<file path="config.mk">
export PLATFORM = ihp-sg13g2
export DESIGN_NAME = irq_pending_latch
export DESIGN_NICKNAME = d
export VERILOG_FILES = /design/src/rtl/irq_pending_latch_pkg.sv /design/src/rtl/irq_pending_latch_edge_detect.sv /design/src/rtl/irq_pending_latch.sv
export SDC_FILE = /design/constraint.sdc
export NUM_CORES = 1
export LEC_CHECK = 0
export BUFFER_PORTS_ARGS = -buffer_cell sg13g2_buf_4
export CAP_MARGIN = 20
export CORE_AREA = 24 24 87 90
export CTS_BUF_LIST = sg13g2_buf_2
export CTS_CLUSTER_SIZE = 7
export DETAILED_ROUTE_END_ITERATION = 8
export DIE_AREA = 0 0 111 114
export HOLD_SLACK_MARGIN = 0.03
export PLACE_DENSITY = 0.66
export SYNTH_ARGS = -nofsm -noshare
export SYNTH_HDL_FRONTEND = slang
export SYNTH_SLANG_ARGS = --single-unit
</file>
<file path="constraint.sdc">
create_clock -name clk -period 0.8 [get_ports clk]
set_input_delay 0.16 -clock clk [delete_from_list [all_inputs] [get_ports clk]]
set_output_delay 0.16 -clock clk [all_outputs]
set_load 0.01 [all_outputs]
</file>
<file path="src/rtl/irq_pending_latch_pkg.sv">
// Shared types for the interrupt pending latch: FSM encoding and default source count.
package irq_pkg;

   typedef enum logic [1:0] {
      IDLE    = 2'd0,
      ASSERT  = 2'd1,
      HOLDOFF = 2'd2
   } irq_state_t;

   localparam int N_SRC_DEF = 4;

endpackage

</file>
<file path="src/rtl/irq_pending_latch_edge_detect.sv">
// Rising-edge detector: remembers last cycle's request lines and flags 0->1 transitions.
module edge_detect #(
   parameter int W = 4
) (
   input  logic         clk,
   input  logic [W-1:0] src,
   output logic [W-1:0] rise
);

   logic [W-1:0] src_prev_d, src_prev_q;

   // Loading src every cycle, reset included, means a line already high at
   // reset release never looks like a fresh edge.
   always_comb src_prev_d = src;

   always_ff @(posedge clk) src_prev_q <= src_prev_d;

   assign rise = src & ~src_prev_q;

endmodule

</file>
<file path="src/rtl/irq_pending_latch.sv">
// Sticky request capture with mask, irq handshake FSM, single-bit ack clear and overflow flags.
module irq_pending_latch
   import irq_pkg::*;
#(
   parameter int N_SRC = N_SRC_DEF,
   parameter int IDX_W = $clog2(N_SRC)
) (
   input  logic             clk,
   input  logic             rst,
   input  logic [N_SRC-1:0] src,
   input  logic             edge_mode,
   input  logic             mask_wr,
   input  logic [N_SRC-1:0] mask_wdata,
   output logic [N_SRC-1:0] pend_y,
   output logic [N_SRC-1:0] pend_raw,
   output logic             irq,
   input  logic             irq_ack,
   input  logic [IDX_W-1:0] ack_idx,
   output logic             ack_err,
   output logic [N_SRC-1:0] ovf,
   input  logic             ovf_clr
);

   logic [N_SRC-1:0] pending_d, pending_q;
   logic [N_SRC-1:0] mask_d, mask_q;
   logic [N_SRC-1:0] ovf_d, ovf_q;
   logic             irq_d, irq_q;
   logic             ack_err_d, ack_err_q;
   irq_state_t       state_d, state_q;

   logic [N_SRC-1:0] rise, set, clr;
   logic             ack_vld, ack_pend;

   edge_detect #(.W(N_SRC)) u_edge (
      .clk  (clk),
      .src  (src),
      .rise (rise)
   );

   assign set    = edge_mode ? rise : src;
   assign pend_y = pending_q & ~mask_q;

   assign ack_vld = (state_q == ASSERT) & irq_ack;

   // Indices beyond N_SRC never match, so they read as not pending.
   always_comb begin
      ack_pend = 1'b0;
      clr      = '0;
      for (int i = 0; i < N_SRC; i++) begin
         if (ack_idx == IDX_W'(i)) begin
            ack_pend = pend_y[i];
            clr[i]   = ack_vld & pend_y[i];
         end
      end
   end

   always_comb begin
      pending_d = set | (pending_q & ~clr);
      mask_d    = mask_wr ? mask_wdata : mask_q;
      ovf_d     = ovf_clr ? '0 : (ovf_q | ({N_SRC{edge_mode}} & set & pending_q & ~clr));
      ack_err_d = ack_vld & ~ack_pend;
   end

   always_comb begin
      state_d = state_q;
      unique case (state_q)
         IDLE:    if (|pend_y) state_d = ASSERT;
         ASSERT:  if (irq_ack) state_d = HOLDOFF;
                  else if (~|pend_y) state_d = IDLE;
         HOLDOFF: state_d = IDLE;
         default: state_d = IDLE;
      endcase
      irq_d = (state_d == ASSERT);
   end

   always_ff @(posedge clk) begin
      if (rst) begin
         pending_q <= '0;
         mask_q    <= '0;
         ovf_q     <= '0;
         irq_q     <= 1'b0;
         ack_err_q <= 1'b0;
         state_q   <= IDLE;
      end else begin
         pending_q <= pending_d;
         mask_q    <= mask_d;
         ovf_q     <= ovf_d;
         irq_q     <= irq_d;
         ack_err_q <= ack_err_d;
         state_q   <= state_d;
      end
   end

   assign pend_raw = pending_q;
   assign irq      = irq_q;
   assign ack_err  = ack_err_q;
   assign ovf      = ovf_q;

endmodule

</file>
# Word-level counts from Yosys, hierarchy flattened
# Cells that the tools add are included.
totals:
  in_bits: 16
  ff_bits: 20
  output_inout_bits: 14
  elab_cells: 47
op_classes:
  bitwise: 18
  n_reduce_logical: 4
  muxes: 13
  eq_ne: 5
op_table:
  columns: ["cell", "count"]
  rows:
  - ["AND 4 bit", 6]
  - ["inverter 4 bit", 3]
  - ["two-way mux 1 bit", 8]
  - ["OR 4 bit", 2]
  - ["AND 1 bit", 6]
  - ["== test 2 x 1 -> 1 bit, second input constant", 3]
  - ["two-way mux 2 bit", 3]
  - ["== test 2 bit, second input constant", 2]
  - ["zero test 2 bit", 2]
  - ["two-way mux 4 bit", 1]
  - ["one-hot mux 2 bit (2 select lines)", 1]
  - ["OR reduction 4 bit", 1]
  - ["OR reduction 2 bit", 1]
  - ["inverter 1 bit", 1]

# Logic depth before layout (Yosys ltp)
# Gate-level depths: netlist (run 1).
depth:
  depth_word: 8
  ltp_mapped: 3
  depth_no_buf: 3

# Modules after synthesis
# From an unflattened synthesis (run 1), not the netlist that was laid out.
unflattened:
  hier_cells: 90
  area_unflattened_um2: 1634.8
by_module_without_submodules:
  columns: ["module", "area_per_inst_um2", "n_inst", "seq_area_each_um2", "cells_each"]
  rows:
  - ["irq_pending_latch", 1380.8, 1, 734.8, 81]
  - ["edge_detect", 254.0, 1, 196.0, 9]

# Least setup slack after synthesis (run 1)
# Ideal clock, no wire load.
synth_path:
  path_type: "register to register"
  start: "reg state_q[0]"
  end: "reg ovf_q[0] (netlist: ovf[0])"
  period_less_slack_ns: 0.727
  setup_ns: 0.128
  stages_incl_launch_ff: 4
  path_buffers: 0
  path_slack_ns: 0.073
  arrival_time_ns: 0.599
  required_ns: 0.672
  path_cell_list: "dfrbpq_1 nand3b_1 nor4_1 o21ai_1"
synth_via:
  elab_chain_len: 7
synth_rtl:
  columns: ["element", "line", "source"]
  rows:
  - ["from (decl)", "irq_pending_latch.sv:29", "irq_state_t state_d, state_q;"]
  - ["from (signal assigned)", "irq_pending_latch.sv:90", "state_q <= state_d;"]
  - ["== test 2 x 1 -> 1 bit", "irq_pending_latch.sv:43", "assign ack_vld = (state_q == ASSERT) & irq_ack;"]
  - ["AND 1 bit", "irq_pending_latch.sv:43", null]
  - ["AND 1 bit", "irq_pending_latch.sv:52", "clr[i] = ack_vld & pend_y[i];"]
  - ["two-way mux 1 bit", "irq_pending_latch.sv:50", "if (ack_idx == IDX_W'(i)) begin"]
  - ["inverter 4 bit", "irq_pending_latch.sv:60", "ovf_d = ovf_clr ? '0 : (ovf_q | ({N_SRC{edge_mode}} & set & pending_q & ~clr));"]
  - ["AND 4 bit", "irq_pending_latch.sv:60", null]
  - ["OR 4 bit", "irq_pending_latch.sv:60", null]
  - ["to (signal assigned)", "irq_pending_latch.sv:87", "ovf_q <= ovf_d;"]
  - ["to (decl)", "irq_pending_latch.sv:26", "logic [N_SRC-1:0] ovf_d, ovf_q;"]
# No other way between the ends.
# A chain may end at the register's enable or synchronous reset.

# Final worst setup path (run 1)
layout_path:
  start: "reg mask_q[1]"
  end: "reg ack_err_q (netlist: ack_err)"
layout_via:
  elab_chain_len: 7
layout_rtl:
  columns: ["element", "line", "source"]
  rows:
  - ["from (decl)", "irq_pending_latch.sv:25", "logic [N_SRC-1:0] mask_d, mask_q;"]
  - ["from (signal assigned)", "irq_pending_latch.sv:86", "mask_q <= mask_d;"]
  - ["inverter 4 bit", "irq_pending_latch.sv:41", "assign pend_y = pending_q & ~mask_q;"]
  - ["AND 4 bit", "irq_pending_latch.sv:41", null]
  - ["two-way mux 1 bit (3 in series)", "irq_pending_latch.sv:50", null]
  - ["inverter 1 bit", "irq_pending_latch.sv:61", "ack_err_d = ack_vld & ~ack_pend;"]
  - ["AND 1 bit", "irq_pending_latch.sv:61", null]
  - ["to (signal assigned)", "irq_pending_latch.sv:89", "ack_err_q <= ack_err_d;"]
  - ["to (decl)", "irq_pending_latch.sv:28", "logic ack_err_d, ack_err_q;"]
# No other way between the ends.

==> impl_metrics.toml, run 1 <==
[final_layout]
finish.utilization_pct = 67.2
diodes = 0
final_layout_size_suffix_gt1_share_pct = 36.3
synthToLayoutAreaGrowth_pct = 61.2
fin_nets = 188

[clocking]
htreeDepth = 2
clkTransAtPathRegs_ps = 60
clockBufferDepth = 2
cts_sinks = 19
cts-buffers-inserted = 5
tritoncts = "built"
root_buffer = "buf_2"
clk_latency_ps = 200

[drt]
drc = 0
wl_per_cell_um = 22.8
num_vias = 863
totalWireLength_mm = 3.91
ant_nets = 0
viasPerCell = 5.05
drtIter0Drc = 48
first_pass_iters = 4

[grt]
overflow = 0
use_metal2_pct = 12.2
grt_pass1_vias = 845
busiest_layer = "Metal2"
antenna_found_initial = 0
metal3_usage_pct = 6.00
grt_pass1_wl_mm = 5.64
grtUsagemetal4_pct = 0
grt_start_max_net_pins = 9
grt_usage_pct = 4.34

[timing]
skew_ps = 10.5
maxSlewHeadroom_pct = 93.0
tightestPinTransition_ps = 176
rsz0062_at_grt = "true"
setup_viol = 1
drv_slew = 0
fin_tns_setup_ps = -3.34
min_period_over_period_pct = 100
hold_viol = 0
drv_fanout = 0
layout_min_cycle_time_ps = 803
timing.fmax_ghz = 1.24
layout_setup_ws_ps = -3.34

[setup_path]
crit-reg2reg-capture = "ack_err"
reg2reg_from = "mask_q[1]"
path_cells = "nand2b_2 > buf_1 > mux4_1 > and2_1"
worst_setup_path_end_kind = "register"
critical_path.startpoint = "mask_q[1]"
r2r_slack_ps = -3
cp.arrival_ps = 890
cp-start-kind = "register"
endpoint = "ack_err"
rr_worst_depth = 4
crit_type = "reg -> reg"
cp_slowest_cell = "mux4_1"
slowest_delay_ps = 200
crit_fanout = 3
worstPathRequired_ps = 890

[synth]
synth_cells = 90
yosysMostFrequentCell = "dfrbpq_1"
ys_types = 17
synth_top_area_share_pct = 58.7
syn-cell-area_um2 = 1590
ys_ff_latch = 19
ys_seq_area_share_pct = 58.7
yosysWarnings = 1
synth_ff_type = "dfrbpq_1"
avgSynthCellArea_um2 = 17.6
synth_commonest_cells = "dfrbpq_1, nand2_1, nand2b_1, inv_1, o21ai_1"
yosysTopAreaCell = "dfrbpq_1"
synthTopCellsByArea = "dfrbpq_1, nand2b_1, nand2_1"

[die]
core_area_um2 = 3800
initial_utilization_pct = 41.7
dieWidth_um = 111
dieArea_um2 = 12700
num_rows = 16
io_pins = 30
nWellTaps = 0
die_h_um = 114

[power]
p_sw_share_pct = 18.3
seqPwrFrac_pct = 66.7
p_int_mw = 1.66
p_comb_share_pct = 16.5
power_switching_uw = 373
leakagePower_nw = 96.9
p_clk_share_pct = 16.8
ir_drop_uv = 9020
power-per-cell-area_nw_per_um2 = 795
power_mw = 2.03

[placement]
gp_congestion = 0.513
hpwl_mm = 2.91
pre_cts_slack_ps = -80.3
portBuffers = 29

[run_status]
outcome = "finished with violations"
violations = "negative setup slack"

[min_path]
hp-class = "in -> reg"

[run]
max-cap-violations = 0
==> routing by layer <==
layer	up-vias	wire [µm]
Metal1	468	-
Metal4	0	85
Metal2	371	2300
Metal5	-	0
Metal3	24	1520
==> through the flow <==
step	instances	area, µm²	hold WS (ps)
2_1_floorplan	108	1720	192
3_3_place_gp	149	2230	259
3_5_place_dp	149	2230	259
4_1_cts	163	2390	40.9
5_1_grt	171	2560	31.6
6_report	171	2560	57.2
==> power groups by stage <==
| stage | registers [mW] | logic, mW | clock network (mW) |
|---|---|---|---|
| 6_report | 1.35 | 0.336 | 0.342 |
| 5_1_grt | 1.35 | 0.365 | 0.400 |
| 4_1_cts | 1.35 | 0.295 | 0.346 |
| 3_5_place_dp | 1.37 | 0.261 | 0 |
| 3_3_place_gp | 1.36 | 0.255 | 0 |
| 2_1_floorplan | 1.37 | 0.0968 | 0 |
==> cells in the final DEF, fill, tap and decap left out, types with 8 or more instances in the layout <==
cell type | synthesis | final
buf_4 | 0 | 25
tiehi | 1 | 19
buf_1 | 1 | 17
dfrbpq_1 | 19 | 14
buf_2 | 0 | 14
nand2_1 | 13 | 13
o21ai_1 | 8 | 8
nand2b_1 | 12 | 8
==> repair_timing <==
| item | 4_1_cts | 5_1_grt |
|---|---|---|
| hold buffers | 0 | 3 |
| setup buffers | 8 | 5 |
| gates resized for setup | 9 | 20 |
| pin swaps | 0 | 9 |
| endpoints found under the hold margin | 0 | 3 |
| endpoints found under the setup margin | 10 | 18 |
| cloned | 0 | 0 |
==> flip-flops by register name, indices dropped and copies added (netlist names) <==
signal and count:
mask_q 4, state_q 2, ack_err 1, pend_raw 4
u_edge.src_prev_q 4, ovf 4
==> how the worst min path moves through the flow <==
stage	start	end	slack, ps	cells after the start
floorplan	src[0]	u_edge.src_prev_q[0]	190	0
global placement	src[1]	u_edge.src_prev_q[1]	260	1
detailed placement	src[2]	u_edge.src_prev_q[2]	260	1
CTS	src[0]	u_edge.src_prev_q[0]	40	1
global route	src[2]	u_edge.src_prev_q[2]	30	1
finish	src[2]	u_edge.src_prev_q[2]	60	1
==> area by class of cell <==
type | count | area (µm²)
Fill cell | 189 | 1250
Sequential cell | 19 | 940
Multi-Input combinational cell | 61 | 666
Clock buffer | 5 | 45.4
Timing Repair Buffer | 58 | 711
Inverter | 8 | 50.8
Clock inverter | 1 | 5.44
Tie cell | 19 | 138
==> cells by family after synthesis <==
logic type      Yosys count  share of synthesized area (%)
flops                    19                           58.7
other cells               1                          0.458
compound gates           12                           6.86
buf+inv                   9                           3.20
mux                       1                           2.40
simple gates             48                           28.4
==> worst max-delay path: cells and delay by family, from the launching register on <==
family,cells,cell delay [ps]
AND/OR/NAND/NOR,2,210
multiplexers,1,200
flip-flops,1,190
buffers and inverters,1,100
Note: power is estimated with default switching activity, not from simulation.
==> inputs of run 2 (changes only) <==
--- a/config.mk
+++ b/config.mk
@@ -7,13 +7,15 @@
 export LEC_CHECK = 0
 export BUFFER_PORTS_ARGS = -buffer_cell sg13g2_buf_4
 export CAP_MARGIN = 20
-export CORE_AREA = 24 24 87 90
+export CELL_PAD_IN_SITES_DETAIL_PLACEMENT = 1
+export CELL_PAD_IN_SITES_GLOBAL_PLACEMENT = 2
+export CORE_MARGIN = 24
+export CORE_UTILIZATION = 33
 export CTS_BUF_LIST = sg13g2_buf_2
 export CTS_CLUSTER_SIZE = 7
 export DETAILED_ROUTE_END_ITERATION = 8
-export DIE_AREA = 0 0 111 114
-export HOLD_SLACK_MARGIN = 0.03
-export PLACE_DENSITY = 0.66
+export HOLD_SLACK_MARGIN = 0.06
+export PLACE_DENSITY_LB_ADDON = 0.1
 export SYNTH_ARGS = -nofsm -noshare
 export SYNTH_HDL_FRONTEND = slang
 export SYNTH_SLANG_ARGS = --single-unit
==> constraint.sdc (replaced) <==
create_clock -name clk -period 0.8 [get_ports clk]
set_input_delay 0.04 -clock clk [delete_from_list [all_inputs] [get_ports clk]]
set_output_delay 0.04 -clock clk [all_outputs]
set_load 0.01 [all_outputs]
==> impl_metrics.toml, run 2 (synthesis gave the netlist of run 1 again) <==
[power]
power-per-cell-area_nw_per_um2 = 775
ir_drop_uv = 4810
leakagePower_nw = 114

[die]
dieArea_um2 = 13800
nWellTaps = 0
num_rows = 17
io_pins = 30
die_h_um = 117
initial_utilization_pct = 35.7
dieWidth_um = 117
core_area_um2 = 4440

[clocking]
root_buffer = "buf_2"
cts_sinks = 19
clkTransAtPathRegs_ps = 70
tritoncts = "built"
htreeDepth = 2
clk_latency_ps = 190
clockBufferDepth = 2
cts-buffers-inserted = 5

[setup_path]
crit_type = "reg -> reg"
slowest_delay_ps = 200
worst_setup_path_end_kind = "register"
path_cells = "nand3b_1 > nor4_1 > buf_2 > o21ai_1"
worstPathRequired_ps = 870
cp-start-kind = "register"
crit_fanout = 3
cp.arrival_ps = 930
cp_slowest_cell = "dfrbpq_1"

[grt]
overflow = 0
antenna_found_initial = 0
grt_usage_pct = 4.44
grt_start_max_net_pins = 9
grt_pass1_wl_mm = 6.44
grt_pass1_vias = 957

[run_status]
outcome = "finished with violations"
violations = "negative setup slack"

[drt]
wl_metal4_um = 148
drtIter0Drc = 17
totalWireLength_mm = 4.26
drt-metal2-wl_mm = 2.35
top_layer = "Metal4"
first_pass_iters = 4
ant_nets = 0
viasPerCell = 5.03
wl_per_cell_um = 24.4
num_vias = 881
drc = 0
route.metal3.wl_mm = 1.77

[final_layout]
diodes = 0
final_common_cell = "buf_4"
stdcell_area_um2 = 2640
fin_nets = 192
synthToLayoutAreaGrowth_pct = 66.2
final_layout_size_suffix_gt1_share_pct = 28.0
final_cell_mix = "buf_4, tiehi, dfrbpq_1, buf_1, nand2_1"

[placement]
gp_congestion = 0.501
portBuffers = 29
pre_cts_slack_ps = -38.0
hpwl_mm = 3.07
dpl_cell_area_um2 = 2250

[timing]
timing.fmax_ghz = 1.17
hold_viol = 0
drv_slew = 0
rsz0062_at_grt = "true"
skew_ps = 10.7
setup_viol = 8
layout_min_cycle_time_ps = 855
drv_fanout = 0
maxSlewHeadroom_pct = 92.0
layout_setup_ws_ps = -54.7
tightestPinTransition_ps = 200
min_period_over_period_pct = 107

[min_path]
hp-class = "in -> reg"

[run]
max-cap-violations = 0
run 2: cell count changes in the layout (fill, tap and decap cells not counted), moves of 2 or more:
| cell | change |
|---|---|
| buf_2 | -6 |
| dfrbpq_1 | +4 |
| dfrbpq_2 | -4 |
| dlygate4sd3_1 | +8 |
| inv_2 | -2 |
run 2: area by class of cell:
cell class / count / area (µm²)
fill: 304 / 1810
sequential: 19 / 933
timing repair buffer: 62 / 809
multi-input combinational: 61 / 646
tie: 19 / 138
inverter: 8 / 59.9
clock buffer: 5 / 45.4
clock inverter: 1 / 5.44
run 2: path summary, 6_finish.rpt:
kind	slack [ps]	cells past startpoint	start	endpoint
max reg2reg	-50	4	state_q[0]	pend_raw[2]
min reg2reg	310	2	ovf[3]	ovf[3]
max	-50	4	state_q[0]	pend_raw[2]
min	100	4	ovf_clr	ovf[3]
run 2: layer usage:
metal   track usage [%]  vias up
Metal1                -      471
Metal2             11.4      385
Metal3             6.73       25
Metal4            0.135        0
Metal5                0        -
run 2: metrics by stage:
| stage | TNS, ps | instances | util [%] | power [mW] | hold WS, ps |
|---|---|---|---|---|---|
| after global routing | -806 | 175 | 59.4 | 2.13 | 94.2 |
| after CTS | -57.2 | 173 | 57.8 | 2.02 | 93.3 |
| after global placement | 0 | 152 | 50.6 | 1.63 | 139 |
| after detailed placement | -141 | 152 | 50.6 | 1.63 | 139 |
| final | -215 | 175 | 59.4 | 2.04 | 99.9 |
| after floorplan | 0 | 108 | - | 1.47 | 72.2 |
run 2: what timing repair did:
| item | CTS | global route |
|---|---|---|
| gates resized for setup | 9 | 10 |
| hold buffers | 11 | 0 |
| pin swaps | 0 | 2 |
| endpoints found under the setup margin | 11 | 13 |
| hold endpoints to repair | 16 | 0 |
| setup buffers | 4 | 3 |
run 2: report_power, final:
| part | switching (mW) | total [mW] | internal, mW |
|---|---|---|---|
| Combinational | 0.148 | 0.356 | 0.208 |
| Sequential | 0.0167 | 1.35 | 1.33 |
| Clock | 0.214 | 0.343 | 0.128 |
| Total | 0.379 | 2.04 | 1.67 |
run 2: worst max-delay path: cells and delay by family, from the launching register on:
kind / cells / cell delay (ps)
buffers and inverters: 1 / 140
AND/OR/NAND/NOR: 2 / 320
AO/OA/AOI/OAI: 1 / 70
flip-flops: 1 / 200
==> inputs of run 3 (changes only) <==
--- a/config.mk
+++ b/config.mk
@@ -5,12 +5,13 @@
 export SDC_FILE = /design/constraint.sdc
 export NUM_CORES = 1
 export LEC_CHECK = 0
+export ABC_AREA = 1
 export BUFFER_PORTS_ARGS = -buffer_cell sg13g2_buf_4
 export CAP_MARGIN = 20
 export CELL_PAD_IN_SITES_DETAIL_PLACEMENT = 1
 export CELL_PAD_IN_SITES_GLOBAL_PLACEMENT = 2
 export CORE_MARGIN = 24
-export CORE_UTILIZATION = 33
+export CORE_UTILIZATION = 32
 export CTS_BUF_LIST = sg13g2_buf_2
 export CTS_CLUSTER_SIZE = 7
 export DETAILED_ROUTE_END_ITERATION = 8
==> impl_metrics.toml, run 3 <==
[timing]
layout_min_cycle_time_ps = 733
tightestPinTransition_ps = 146
maxSlewHeadroom_pct = 94.2
hold_viol = 0
drv_fanout = 0
skew_ps = 8.42
drv_slew = 0
min_period_over_period_pct = 91.7
rsz0062_at_grt = "true"
timing.fmax_ghz = 1.36
setup_viol = 0

[setup_path]
worst_setup_path_end_kind = "register"
crit_type = "reg -> reg"
crit_fanout = 4
cp.arrival_ps = 810
worstPathRequired_ps = 880
cp-start-kind = "register"

[drt]
drc = 0
drtIter0Drc = 49
viasPerCell = 4.60
first_pass_iters = 3
totalWireLength_mm = 3.49
num_vias = 759
wl_per_cell_um = 21.2
ant_nets = 0

[synth]
yosysWarnings = 1
synth_top_area_share_pct = 58.0
ys_types = 19
yosysTopAreaCell = "dfrbpq_1"
avgSynthCellArea_um2 = 15.9
synth_cells = 101
ys_ff_latch = 19
ys_seq_area_share_pct = 58.0
synth_ff_type = "dfrbpq_1"
yosysMostFrequentCell = "dfrbpq_1"
synthTopCellsByArea = "dfrbpq_1, nand2_1, a21oi_1"
synth_commonest_cells = "dfrbpq_1, inv_1, nand2_1, a21oi_1, o21ai_1"
syn-cell-area_um2 = 1600

[grt]
grt_pass1_wl_mm = 5.46
antenna_found_initial = 0
grt_pass1_vias = 861
grt_usage_pct = 3.70
grtUsagemetal4_pct = 0
metal3_usage_pct = 5.97
busiest_layer = "Metal2"
use_metal2_pct = 9.22
grt_start_max_net_pins = 9
overflow = 0

[die]
die_h_um = 119
nWellTaps = 0
core_area_um2 = 4800
dieArea_um2 = 14100
num_rows = 18
dieWidth_um = 119
io_pins = 30
initial_utilization_pct = 33.4

[final_layout]
num-fill-cells = 343
synthToLayoutAreaGrowth_pct = 49.5
finalNonFillerCells = 165
final_cell_mix = "buf_4, tiehi, inv_1, dfrbpq_1"
multiInputGateArea_um2 = 566
stdcell_area_um2 = 2400
fin_nets = 182
diodes = 0
final_layout_size_suffix_gt1_share_pct = 32.7
final_common_cell = "buf_4"
seqCellArea_um2 = 936

[clocking]
cts-buffers-inserted = 5
clk_latency_ps = 200
ctsHoldBuffers = 9
post-cts-setup-buffers = 0
tritoncts = "built"
htreeDepth = 2
cts_sinks = 19
root_buffer = "buf_2"
clockBufferDepth = 2
clkTransAtPathRegs_ps = 60

[run_status]
outcome = "completed"

[power]
leakagePower_nw = 149
power-per-cell-area_nw_per_um2 = 803
ir_drop_uv = 9810

[placement]
portBuffers = 29
placed_cells = 150
dpl_cell_area_um2 = 2170
hpwl_mm = 2.90
gp_congestion = 0.489

[min_path]
hp-class = "in -> reg"

[run]
max-cap-violations = 0
## run 3: path summary, 6_finish.rpt
path,start,endpoint,slack (ps),cells past startpoint
min reg2reg,mask_q[1],mask_q[1],300,2
max reg2reg,state_q[0],ovf[2],70,5
min,irq_ack,state_q[1],20,3
max,state_q[0],ovf[2],70,5
## run 3: area by class of cell
class                      instances  share of cell area [%]
inverter                          21                    5.22
clock inverter                     1                   0.227
tie                               19                    5.75
multi-input combinational         60                    23.6
timing repair buffer              40                    24.3
sequential                        19                    39.0
clock buffer                       5                    1.89
## run 3: cells by family (layout without fill, tap and decap cells)
family | count (synthesis) | in the layout | share of synthesized area, %
other cells | 1 | 19 | 0.452
flops | 19 | 19 | 58.0
buf+inv | 21 | 67 | 7.81
compound gates | 20 | 20 | 11.8
simple gates | 40 | 40 | 21.9
## run 3: power by group
group | internal (mW) | switching, mW
Combinational | 0.130 | 0.106
Clock | 0.128 | 0.214
Sequential | 1.33 | 0.0186
## run 3: routing by layer
layer	part of all wire, %	wire length [µm]
Metal5	0	0
Metal4	0.14	5
Metal3	44	1550
Metal2	55	1930
## run 3: through the flow
| stage | TNS (ps) | utilization [%] | total power [mW] | setup slack [ps] | hold slack, ps |
|---|---|---|---|---|---|
| 6_report | 0 | 50.0 | 1.93 | 66.8 | 18.8 |
| 3_3_place_gp | 0 | 45.2 | 1.57 | 23.2 | 135 |
| 5_1_grt | -25.1 | 50.0 | 2.02 | -25.1 | -6.77 |
| 3_5_place_dp | 0 | 45.2 | 1.57 | 29.2 | 137 |
| 4_1_cts | 0 | 49.4 | 1.95 | 17.3 | 8.21 |
| 2_1_floorplan | 0 | - | 1.45 | 143 | 72.2 |
## run 3: critical path, cell delays in order, from the launching register on
cell,delay (ps)
dfrbpq_2,200
nand2_2,70
nor2_2,140
nand2_2,90
nand3_1,60
a21oi_1,50
## run 3: timing repair
item	CTS	global route
gates cloned	0	0
endpoints found under the hold margin	13	1
pin swaps	0	4
setup endpoints to repair	1	8
gates resized for setup	1	8
